--- config.mk ---
export PLATFORM = ihp-sg13g2
export DESIGN_NAME = crc_stream_engine
export DESIGN_NICKNAME = d
export VERILOG_FILES = /design/src/rtl/crc_stream_engine.sv
export SDC_FILE = /design/constraint.sdc
export NUM_CORES = 1
export LEC_CHECK = 0
export ABC_AREA = 0
export ABC_CLOCK_PERIOD_IN_PS = 1950
export BUFFER_PORTS_ARGS = -buffer_cell sg13g2_buf_2
export CAP_MARGIN = 30
export CORE_UTILIZATION = 35
export CTS_CLUSTER_DIAMETER = 50
export DETAILED_ROUTE_END_ITERATION = 8
export SLEW_MARGIN = 20
export SYNTH_ARGS = -nofsm -noshare
export SYNTH_HDL_FRONTEND = slang
export SYNTH_SLANG_ARGS = --single-unit
--- constraint.sdc ---
create_clock -name clk_in -period 1.95 [get_ports clk_in]
set_input_delay 0.0975 -clock clk_in [delete_from_list [all_inputs] [get_ports clk_in]]
set_output_delay 0.0975 -clock clk_in [all_outputs]
set_load 0.02 [all_outputs]
--- src/rtl/crc_stream_engine.sv ---
`default_nettype none
// ============================================================================
// Module   : crc_stream_engine
// Purpose  : Parametrised frame-oriented CRC engine with ready/valid handshakes,
//            result hold, compare-against-expected, abort and word counter.
// Revision : 1.0 - initial release
// ============================================================================
module crc_stream_engine #(
  parameter int               DATA_W  = 16,
  parameter int               CRC_W   = 16,
  parameter logic [CRC_W-1:0] POLY    = 'h1021,
  parameter logic [CRC_W-1:0] INIT    = 'h0000,
  parameter logic [CRC_W-1:0] XOR_OUT = 'h0000,
  parameter int               LEN_W   = 16
) (
  input  logic              clk_in,
  input  logic              rst_n,
  input  logic              in_valid,
  output logic              in_ready,
  input  logic [DATA_W-1:0] in_data,
  input  logic              in_last,
  input  logic [CRC_W-1:0]  in_chk,
  input  logic              abort,
  output logic              out_valid,
  input  logic              out_ready,
  output logic [CRC_W-1:0]  out_crc,
  output logic              out_match,
  output logic [LEN_W-1:0]  out_len
);

  localparam logic [1:0]       S_IDLE  = 2'd0;
  localparam logic [1:0]       S_BUSY  = 2'd1;
  localparam logic [1:0]       S_DONE  = 2'd2;
  localparam logic [LEN_W-1:0] LEN_MAX = '1;

  logic [1:0]       r_state;
  logic [1:0]       w_state_nxt;
  logic [CRC_W-1:0] r_crc;
  logic [LEN_W-1:0] r_len;
  logic [CRC_W-1:0] r_out_crc;
  logic             r_out_match;
  logic [LEN_W-1:0] r_out_len;

  logic             w_acc;
  logic             w_hs;
  logic             w_abort;
  logic [CRC_W-1:0] w_crc_nxt;
  logic [CRC_W-1:0] w_crc_fin;
  logic [LEN_W-1:0] w_len_inc;
  logic [CRC_W-1:0] w_chain [DATA_W+1];

  // MSB-first Galois LFSR, one stage per data bit, fully unrolled
  assign w_chain[0] = r_crc;
  generate
    for (genvar gi = 0; gi < DATA_W; gi++) begin : g_lfsr
      logic w_fb;
      assign w_fb          = w_chain[gi][CRC_W-1] ^ in_data[DATA_W-1-gi];
      assign w_chain[gi+1] = {w_chain[gi][CRC_W-2:0], 1'b0} ^ (w_fb ? POLY : '0);
    end
  endgenerate

  assign w_crc_nxt = w_chain[DATA_W];
  assign w_crc_fin = w_crc_nxt ^ XOR_OUT;
  assign w_len_inc = (r_len == LEN_MAX) ? r_len : r_len + LEN_W'(1);
  // abort only matters while a frame can still be collected
  assign w_abort   = abort && (r_state != S_DONE);
  assign w_acc     = in_valid && in_ready && !abort;
  assign w_hs      = out_valid && out_ready;

  always_ff @(posedge clk_in or negedge rst_n) begin
    if (!rst_n) begin
      r_state <= S_IDLE;
    end else begin
      r_state <= w_state_nxt;
    end
  end

  always_comb begin
    w_state_nxt = r_state;
    case (r_state)
      S_IDLE, S_BUSY: begin
        if (w_abort) begin
          w_state_nxt = S_IDLE;
        end else if (w_acc) begin
          w_state_nxt = in_last ? S_DONE : S_BUSY;
        end
      end
      S_DONE: begin
        if (out_ready) begin
          w_state_nxt = S_IDLE;
        end
      end
      default: w_state_nxt = S_IDLE;
    endcase
  end

  always_comb begin
    in_ready  = (r_state == S_IDLE) || (r_state == S_BUSY);
    out_valid = (r_state == S_DONE);
    out_match = r_out_match && (r_state == S_DONE);
    out_crc   = r_out_crc;
    out_len   = r_out_len;
  end

  always_ff @(posedge clk_in or negedge rst_n) begin
    if (!rst_n) begin
      r_crc       <= INIT;
      r_len       <= '0;
      r_out_crc   <= '0;
      r_out_match <= 1'b0;
      r_out_len   <= '0;
    end else if (w_abort) begin
      r_crc <= INIT;
      r_len <= '0;
    end else if (w_acc) begin
      r_crc <= w_crc_nxt;
      r_len <= w_len_inc;
      if (in_last) begin
        r_out_crc   <= w_crc_fin;
        r_out_len   <= w_len_inc;
        r_out_match <= (w_crc_fin == in_chk);
      end
    end else if (w_hs) begin
      r_crc <= INIT;
      r_len <= '0;
    end
  end

endmodule
`default_nettype wire

==> results.toml, run 1 <==
[run_status]
status = "complete, but fails checks"
violations = "max-fanout violations"

[route]
wl_metal2_mm = 7.482
wl_per_cell_um = 26.31
dr.pass1.iters = 4
metal3_wirelength_mm = 6.195
vias = 3233
ant_nets = 0
drt_iter0_drc = 130
dr_wl_metal4_um = 241
wl_mm = 13.92
remaining_drc_errors = 0
vias_per_cell = 6.112

[setup_path]
r2r_slack_ns = 0.12
crit_start = "r_crc[11]"
endpoint_kind = "flop"
critPathKind = "reg -> reg"
path_cells = "xnor2_1, xnor2_1, xnor2_1, xnor2_1, buf_1, nand2b_1, o21ai_1, nand4_1, o21ai_1"
r2r_cells = 9
cp-endpoint = "r_out_match"
path_delay_family = "XOR/XNOR gates"
critPathArrivalTime_ns = 2.00
critPathSlowestCell = "xnor2_1"
slowest_delay_ns = 0.23
required_ns = 2.11
critical_path_depth = 9
r2r-start = "r_crc[11]"
crit_buf_inv = 1
reg2reg_to = "r_out_match"
cp_max_fo = 6
startpoint_type = "flop"
cpMostUsedCell = "xnor2_1"

[power]
p_leak_uw = 0.7061
vdd_drop_max_uv = 25230
finalPower_uw = 6572
power.density_mw_per_mm2 = 777.0

[timing]
drv_fanout = 1
worst_slack_ns = 0.1154
slew_headroom = 0.8672
clock.fmax_mhz = 545.1
finClkSkew_ns = 0.009903
hold_viol = 0
post-route-min-period_ns = 1.835
setup_viol = 0
whs_ns = 0.02988
rsz0062_at_grt = "no"
drv_slew = 0
finalCritPeriodShare = 0.9408
fin_setup_tns_ns = 0
tightest_slew_ns = 0.3330

[grt]
antenna_found_initial = 0
grt_usage = 0.06347
grt_pass1_wl_mm = 21.96
overflow = 0
grt_max_degree = 17
grt_pass1_vias = 3399

[clocking]
h-tree-depth = 4
clock-sinks = 67
clk_pin_slew_ns = 0.03
clk_latency_ns = 0.29
cts_root_buf = "buf_8"
cts_tree = "built"
cts_made_buffers = 17
clockBufferDepth = 2
ctsResizeCount = 0

[synthesis]
synth_top_area_cell = "dfrbpq_1"
synth_seq_cells = 67
ys_warn_count = 1
syn_nets = 444
syn_area_sq_mm = 0.006822
synth_top_area_frac = 0.4811
netlist_instances = 406
synth_area_per_cell_sq_um = 16.80
synth_area_leaders = "dfrbpq_1, xnor2_1, o21ai_1"
yosysSeqAreaShare = 0.4811
ys_types = 26

[final_layout]
syn_to_final_growth_pct = 23.99
diodes = 0
fin_nets = 556
most-common-layout-cells = "buf_2, dfrbpq_1, xnor2_1"
multi_input_area_sq_mm = 0.003299
final_layout_size_suffix_gt1_frac = 0.1720
regArea_sq_mm = 0.003282
nFillCells = 1142
layout_commonest_cell = "buf_2"

[placement]
globalplace.congestion = 0.4960
dp_hpwl_mm = 11.11
port-buffer-count = 72
place_ws_ns = 0.1237

[floorplan]
nWellTaps = 0
die_area_sq_mm = 0.03049
coreArea_sq_mm = 0.01894
floorplan.io_pins = 73
die_h_um = 174.6
start_util = 0.3602
rows = 36
die_width_um = 174.6

[hold_path]
hold_path.class = "in -> reg"

[flow_run]
drv_cap = 0
synth_stat cells:
master	n
dfrbpq_1	67
xnor2_1	64
o21ai_1	47
nand2_1	38
a21oi_1	27
buf_1	25
nor2_1	21
nand3_1	17
xor2_1	16
a21o_1	13
and2_1	12
mux2_1	12
inv_1	11
nor3_1	8
and3_1	4
nor2b_1	4
or2_1	4
a22oi_1	3
nand4_1	3
nand2b_1	2
nand3b_1	2
nor4_1	2
a221oi_1	1
and4_1	1
nor4_2	1
or4_1	1
worst min path at each step:
stage / slack, ns / end / startpoint / depth (start not counted)
after floorplan: 0.18 / r_state[1] / out_ready / 1
after global placement: 0.25 / r_state[1] / out_ready / 2
after detailed placement: 0.25 / r_state[1] / out_ready / 2
after CTS: 0.02 / r_state[0] / abort / 3
after global routing: 0.04 / r_state[0] / abort / 3
final: 0.03 / r_state[0] / abort / 3
power by group:
part	total, uW	internal, uW	switching, uW
registers	2350	2250	95.6
logic	2480	1030	1440
clock network	1750	1250	501
total	6570	4530	2040
per-layer routing:
layer,vias to the layer above,global-route usage,part of all wire
Metal5,-,0,0
Metal4,0,0,0.017
Metal3,64,0.1007,0.45
Metal2,1515,0.1597,0.54
Metal1,1654,-,-
worst register-to-register path, stage delays in order (launching register included):
cell and delay [ns]:
dfrbpq_1 0.19, xnor2_1 0.19, xnor2_1 0.22, xnor2_1 0.23, xnor2_1 0.18, buf_1 0.22
nand2b_1 0.10, o21ai_1 0.13, nand4_1 0.14, o21ai_1 0.09
flip-flops by register name (all words and copies together) (netlist names):
name         cells
r_len           16
r_crc           16
out_len         16
r_state          2
r_out_match      1
out_crc         16
logic make-up after synthesis:
| family | Yosys count | share of synthesized area |
|---|---|---|
| AO/OA/AOI/OAI | 91 | 0.1295 |
| AND/OR/NAND/NOR | 120 | 0.1519 |
| flip-flops | 67 | 0.4811 |
| multiplexers | 12 | 0.03192 |
| XOR/XNOR | 80 | 0.1702 |
| buffers and inverters | 36 | 0.03537 |
through the flow:
| stage | utilization | std cells | cell area [sq um] |
|---|---|---|---|
| after global placement | 0.4015 | 496 | 7606 |
| after CTS | 0.4457 | 527 | 8442 |
| after global routing | 0.4466 | 529 | 8459 |
| after floorplan | - | 406 | 6822 |
| after detailed placement | 0.4015 | 496 | 7606 |
| final | 0.4466 | 529 | 8459 |
final cells by class:
type	count	share of cell area
Clock inverter	13	0.008366
Timing Repair Buffer	118	0.1180
Multi-Input combinational cell	303	0.3900
Sequential cell	67	0.3880
Clock buffer	17	0.08859
Inverter	11	0.007079
repair_timing:
action / 4_1_cts / 5_1_grt
hold endpoints to repair: 1 / 0
setup endpoints to repair: 0 / 2
hold buffers: 1 / 0
setup buffers: 0 / 2
Note: power is estimated with default switching activity, not from simulation.
==> run 2, diff against run 1 <==
--- a/config.mk
+++ b/config.mk
@@ -6,7 +6,7 @@
 export NUM_CORES = 1
 export LEC_CHECK = 0
 export ABC_AREA = 0
-export ABC_CLOCK_PERIOD_IN_PS = 1950
+export ABC_CLOCK_PERIOD_IN_PS = 1600
 export BUFFER_PORTS_ARGS = -buffer_cell sg13g2_buf_2
 export CAP_MARGIN = 30
 export CORE_UTILIZATION = 35
==> constraint.sdc (replaced) <==
create_clock -name clk_in -period 1.6 [get_ports clk_in]
set_input_delay 0.08 -clock clk_in [delete_from_list [all_inputs] [get_ports clk_in]]
set_output_delay 0.08 -clock clk_in [all_outputs]
set_load 0.02 [all_outputs]
==> run 2 against run 1 <==
- the flow finishes with violations (max-fanout violations, negative setup slack)
- combinational power up 39%
- die area unchanged
- clock skew up 0.0079 ns
- first-iteration DRC count up 58%
- cell area up 3.4%
- sequential power up 22%
- sequential share of layout area down 1.2 points
- hold slack better by 0.026 ns
- total power up 29%
- maximum frequency up 12%
- clock power up 23%
- clock-buffer cell count unchanged
- largest cell class unchanged
==> results.toml, run 2 (synthesis gave the netlist of run 1 again) <==
[setup_path]
r2r_cells = 9
endpoint_kind = "flop"
crit_start = "r_crc[13]"
critPathArrivalTime_ns = 1.80
reg2reg_to = "r_out_match"
required_ns = 1.76
critPathKind = "reg -> reg"
r2r-start = "r_crc[13]"
cp_max_fo = 3
r2r_slack_ns = -0.04
startpoint_type = "flop"

[grt]
overflow = 0
grt_max_degree = 17
grt_usage = 0.06825
antenna_found_initial = 0
grt_pass1_wl_mm = 23.26
grt_pass1_vias = 3404

[floorplan]
coreArea_sq_mm = 0.01894
start_util = 0.3602
rows = 36
nWellTaps = 0
die_h_um = 174.6
die_area_sq_mm = 0.03049
floorplan.io_pins = 73
die_width_um = 174.6

[clocking]
cts_made_buffers = 17
clockBufferDepth = 2
clk_pin_slew_ns = 0.03
cts_tree = "built"
h-tree-depth = 4
clk_latency_ns = 0.30
cts_root_buf = "buf_8"
clock-sinks = 67

[route]
dr.pass1.iters = 4
wl_per_cell_um = 26.52
wl_mm = 14.88
remaining_drc_errors = 0
ant_nets = 0
vias_per_cell = 5.806
drt_iter0_drc = 205
vias = 3257

[placement]
dp_hpwl_mm = 11.66
placed_area_sq_mm = 0.007751
port-buffer-count = 72
dp_cells = 513
globalplace.congestion = 0.4950

[run_status]
status = "complete, but fails checks"
violations = "max-fanout violations, negative setup slack"

[final_layout]
fin_nets = 588
final_core_util = 0.4617
instances_no_fill = 561
final_layout_size_suffix_gt1_frac = 0.1889
diodes = 0
syn_to_final_growth_pct = 28.19
fin_area_sq_mm = 0.008745
nFillCells = 1149
layout_commonest_cell = "buf_2"
most-common-layout-cells = "buf_2, buf_1, xnor2_1"

[power]
p_leak_uw = 0.6876
power.density_mw_per_mm2 = 966.5
vdd_drop_max_uv = 39100

[timing]
worst_slack_ns = -0.04406
hold_viol = 0
setup_viol = 1
whs_ns = 0.05618
tightest_slew_ns = 0.2672
finalCritPeriodShare = 1.028
drv_fanout = 1
rsz0062_at_grt = "yes"
clock.fmax_mhz = 608.3
drv_slew = 0
finClkSkew_ns = 0.01784
fin_setup_tns_ns = -0.04406
post-route-min-period_ns = 1.644
slew_headroom = 0.8934

[hold_path]
hold_path.class = "in -> async"

[flow_run]
drv_cap = 0
## run 2: cell count changes in the layout (fill, tap and decap cells not counted), sizes merged
cell	delta
buf	+31
dlygate4sd3	+1
## run 2: repair_timing
item | in CTS | in global routing
hold buffers | 2 | 0
endpoints found under the hold margin | 2 | 0
setup buffers | 4 | 12
pin swaps | 3 | 10
endpoints found under the setup margin | 1 | 8
gates resized for setup | 2 | 6
## run 2: per-layer routing
metal   global-route usage  up-vias  part of all wire  routed length (um)
Metal1                   -     1719                 -                   -
Metal2              0.1761     1479              0.55                8122
Metal3              0.1050       57              0.43                6453
Metal4                   0        2             0.020                 298
Metal5                   0        -           0.00034                   5
## run 2: how the worst max path moves through the flow
stage	endpoint	slack, ns
after CTS	r_out_match	0.01
after global routing	r_out_match	-0.16
final	r_out_match	-0.04
after floorplan	r_out_match	-0.18
after detailed placement	r_out_match	-0.01
after global placement	r_out_match	-0.007
## run 2: area by class of cell
| type | count | area [sq um] | area share |
|---|---|---|---|
| clock buffers | 17 | 749.3 | 0.08568 |
| clock inverters | 13 | 70.76 | 0.008091 |
| inverters | 11 | 59.88 | 0.006846 |
| multi-input cells | 303 | 3302 | 0.3776 |
| flip-flops and latches | 67 | 3290 | 0.3761 |
| repair buffers | 150 | 1274 | 0.1456 |
## run 2: worst max-delay path, stage by stage (launching register included)
cell,delay [ns]
dfrbpq_1,0.21
xor2_1,0.14
xnor2_1,0.18
xnor2_1,0.17
buf_2,0.13
xnor2_1,0.12
mux2_1,0.20
nor4_2,0.13
nand4_1,0.13
o21ai_1,0.10
## run 2: power breakdown
| part | internal [uW] | switching [uW] |
|---|---|---|
| logic | 1520 | 1920 |
| clock network | 1520 | 627 |
| registers | 2750 | 113 |
## run 2: stage by stage
stage	power, uW	worst slack, ns
detailed placement	6004	-0.01044
CTS	8256	0.01183
global placement	5944	-0.006856
floorplan	4979	-0.1799
global route	8891	-0.1615
finish	8452	-0.04406
==> run 3, diff against run 2 <==
--- a/config.mk
+++ b/config.mk
@@ -9,6 +9,7 @@
 export ABC_CLOCK_PERIOD_IN_PS = 1600
 export BUFFER_PORTS_ARGS = -buffer_cell sg13g2_buf_2
 export CAP_MARGIN = 30
+export CORE_ASPECT_RATIO = 0.9
 export CORE_UTILIZATION = 35
 export CTS_CLUSTER_DIAMETER = 50
 export DETAILED_ROUTE_END_ITERATION = 8
==> run 3 against run 2 <==
- the run ends with max-fanout violations unresolved
- total power up 1.2%
- maximum frequency up 3.6%
- critical path depth up 1
- largest power group unchanged
==> results.toml, run 3 (synthesis gave the netlist of run 1 again) <==
[route]
wl_mm = 14.57
remaining_drc_errors = 0
vias = 3226
drt_iter0_drc = 194
dr.pass1.iters = 4
ant_nets = 0
vias_per_cell = 5.720
wl_per_cell_um = 25.83

[flow_run]
drv_cap = 0

[power]
vdd_drop_max_uv = 39800
power.density_mw_per_mm2 = 973.3
p_leak_uw = 0.6865
finalPower_uw = 8554

[hold_path]
hold_path.class = "in -> reg"
hold_depth = 4
worstHoldStart = "in_chk[8]"

[timing]
rsz0062_at_grt = "yes"
post-route-min-period_ns = 1.587
slew_headroom = 0.8804
setup_viol = 0
tightest_slew_ns = 0.2998
hold_viol = 0
finalCritPeriodShare = 0.9920
drv_fanout = 1
finClkSkew_ns = 0.01332
clock.fmax_mhz = 630.1
drv_slew = 0

[setup_path]
cp_max_fo = 5
required_ns = 1.76
crit_start = "r_crc[15]"
startpoint_type = "flop"
r2r-start = "r_crc[15]"
endpoint_kind = "flop"
critPathArrivalTime_ns = 1.75
r2r_cells = 10
critPathKind = "reg -> reg"

[final_layout]
final_layout_size_suffix_gt1_frac = 0.1826
most-common-layout-cells = "buf_2, buf_1, dfrbpq_1"
diodes = 0
final_core_util = 0.4656
syn_to_final_growth_pct = 28.83
fin_nets = 591
layout_commonest_cell = "buf_2"

[clocking]
cts_made_buffers = 17
cts_root_buf = "buf_8"
clockBufferDepth = 2
clk_pin_slew_ns = 0.03
h-tree-depth = 4
clock-sinks = 67
cts_tree = "built"
clk_latency_ns = 0.30

[grt]
grt_max_degree = 17
grt_pass1_vias = 3465
overflow = 0
grt_usage = 0.06586
grt_pass1_wl_mm = 22.80
antenna_found_initial = 0

[placement]
port-buffer-count = 72
globalplace.congestion = 0.4886
dp_hpwl_mm = 11.47

[run_status]
violations = "max-fanout violations"
status = "complete, but fails checks"

[floorplan]
start_util = 0.3614
floorplan.io_pins = 73
die_width_um = 182.2
die_area_sq_mm = 0.03050
rows = 34
die_h_um = 167.5
coreArea_sq_mm = 0.01888
nWellTaps = 0
run 3: final timing paths:
| path | endpoint | slack, ns |
|---|---|---|
| max | r_crc[12] | 0.01 |
| min | r_out_match | 0.04 |
| max reg2reg | r_crc[12] | 0.01 |
| min reg2reg | out_crc[4] | 0.28 |
| max in group asynchronous | r_len[1] | 1.07 |
| min in group asynchronous | r_crc[6] | 0.17 |
run 3: where the power goes:
group / internal [uW] / switching (uW) / total [uW]
combinational: 1620 / 1930 / 3550
clock: 1520 / 625 / 2140
sequential: 2740 / 119 / 2860
total: 5880 / 2670 / 8550
run 3: layout make-up:
type,instances,area (sq um)
multi-input combinational,303,3315
clock buffer,17,749.3
fill,1122,10090
timing repair buffer,153,1310
inverter,11,59.88
clock inverter,13,70.76
sequential,67,3284
run 3: worst max-delay path, cell delays in order, from the launching register on:
cell and delay [ns]:
dfrbpq_2 0.19, xnor2_1 0.13, buf_2 0.13, xor2_1 0.12, xnor2_1 0.14, xnor2_1 0.12
buf_2 0.13, xnor2_1 0.14, xnor2_1 0.13, o21ai_1 0.11, nor2b_1 0.12
run 3: timing repair:
item,CTS,global route
endpoints found under the hold margin,2,0
resized for setup,2,8
hold buffers,2,0
pin swaps,3,11
setup buffers,3,10
setup endpoints to repair,2,10
run 3: routing by layer:
metal   wire, um  GRT usage  vias to the layer above
Metal2      7717     0.1576                     1449
Metal1         -          -                     1724
Metal3      6602     0.1098                       53
Metal4       249   0.001028                        0
Metal5         0          0                        -
run 3: stage by stage:
step / std cells / setup TNS, ns / cell area (sq um) / setup slack (ns) / hold WS [ns]
2_1_floorplan: 406 / -0.1799 / 6835 / -0.1799 / 0.1621
3_3_place_gp: 519 / 0 / 7795 / 0.02395 / 0.2319
3_5_place_dp: 519 / -0.1063 / 7795 / -0.06108 / 0.2394
4_1_cts: 554 / 0 / 8684 / 0.007100 / 0.03406
5_1_grt: 564 / -0.4585 / 8789 / -0.1279 / 0.05606
6_report: 564 / 0 / 8789 / 0.01287 / 0.04470
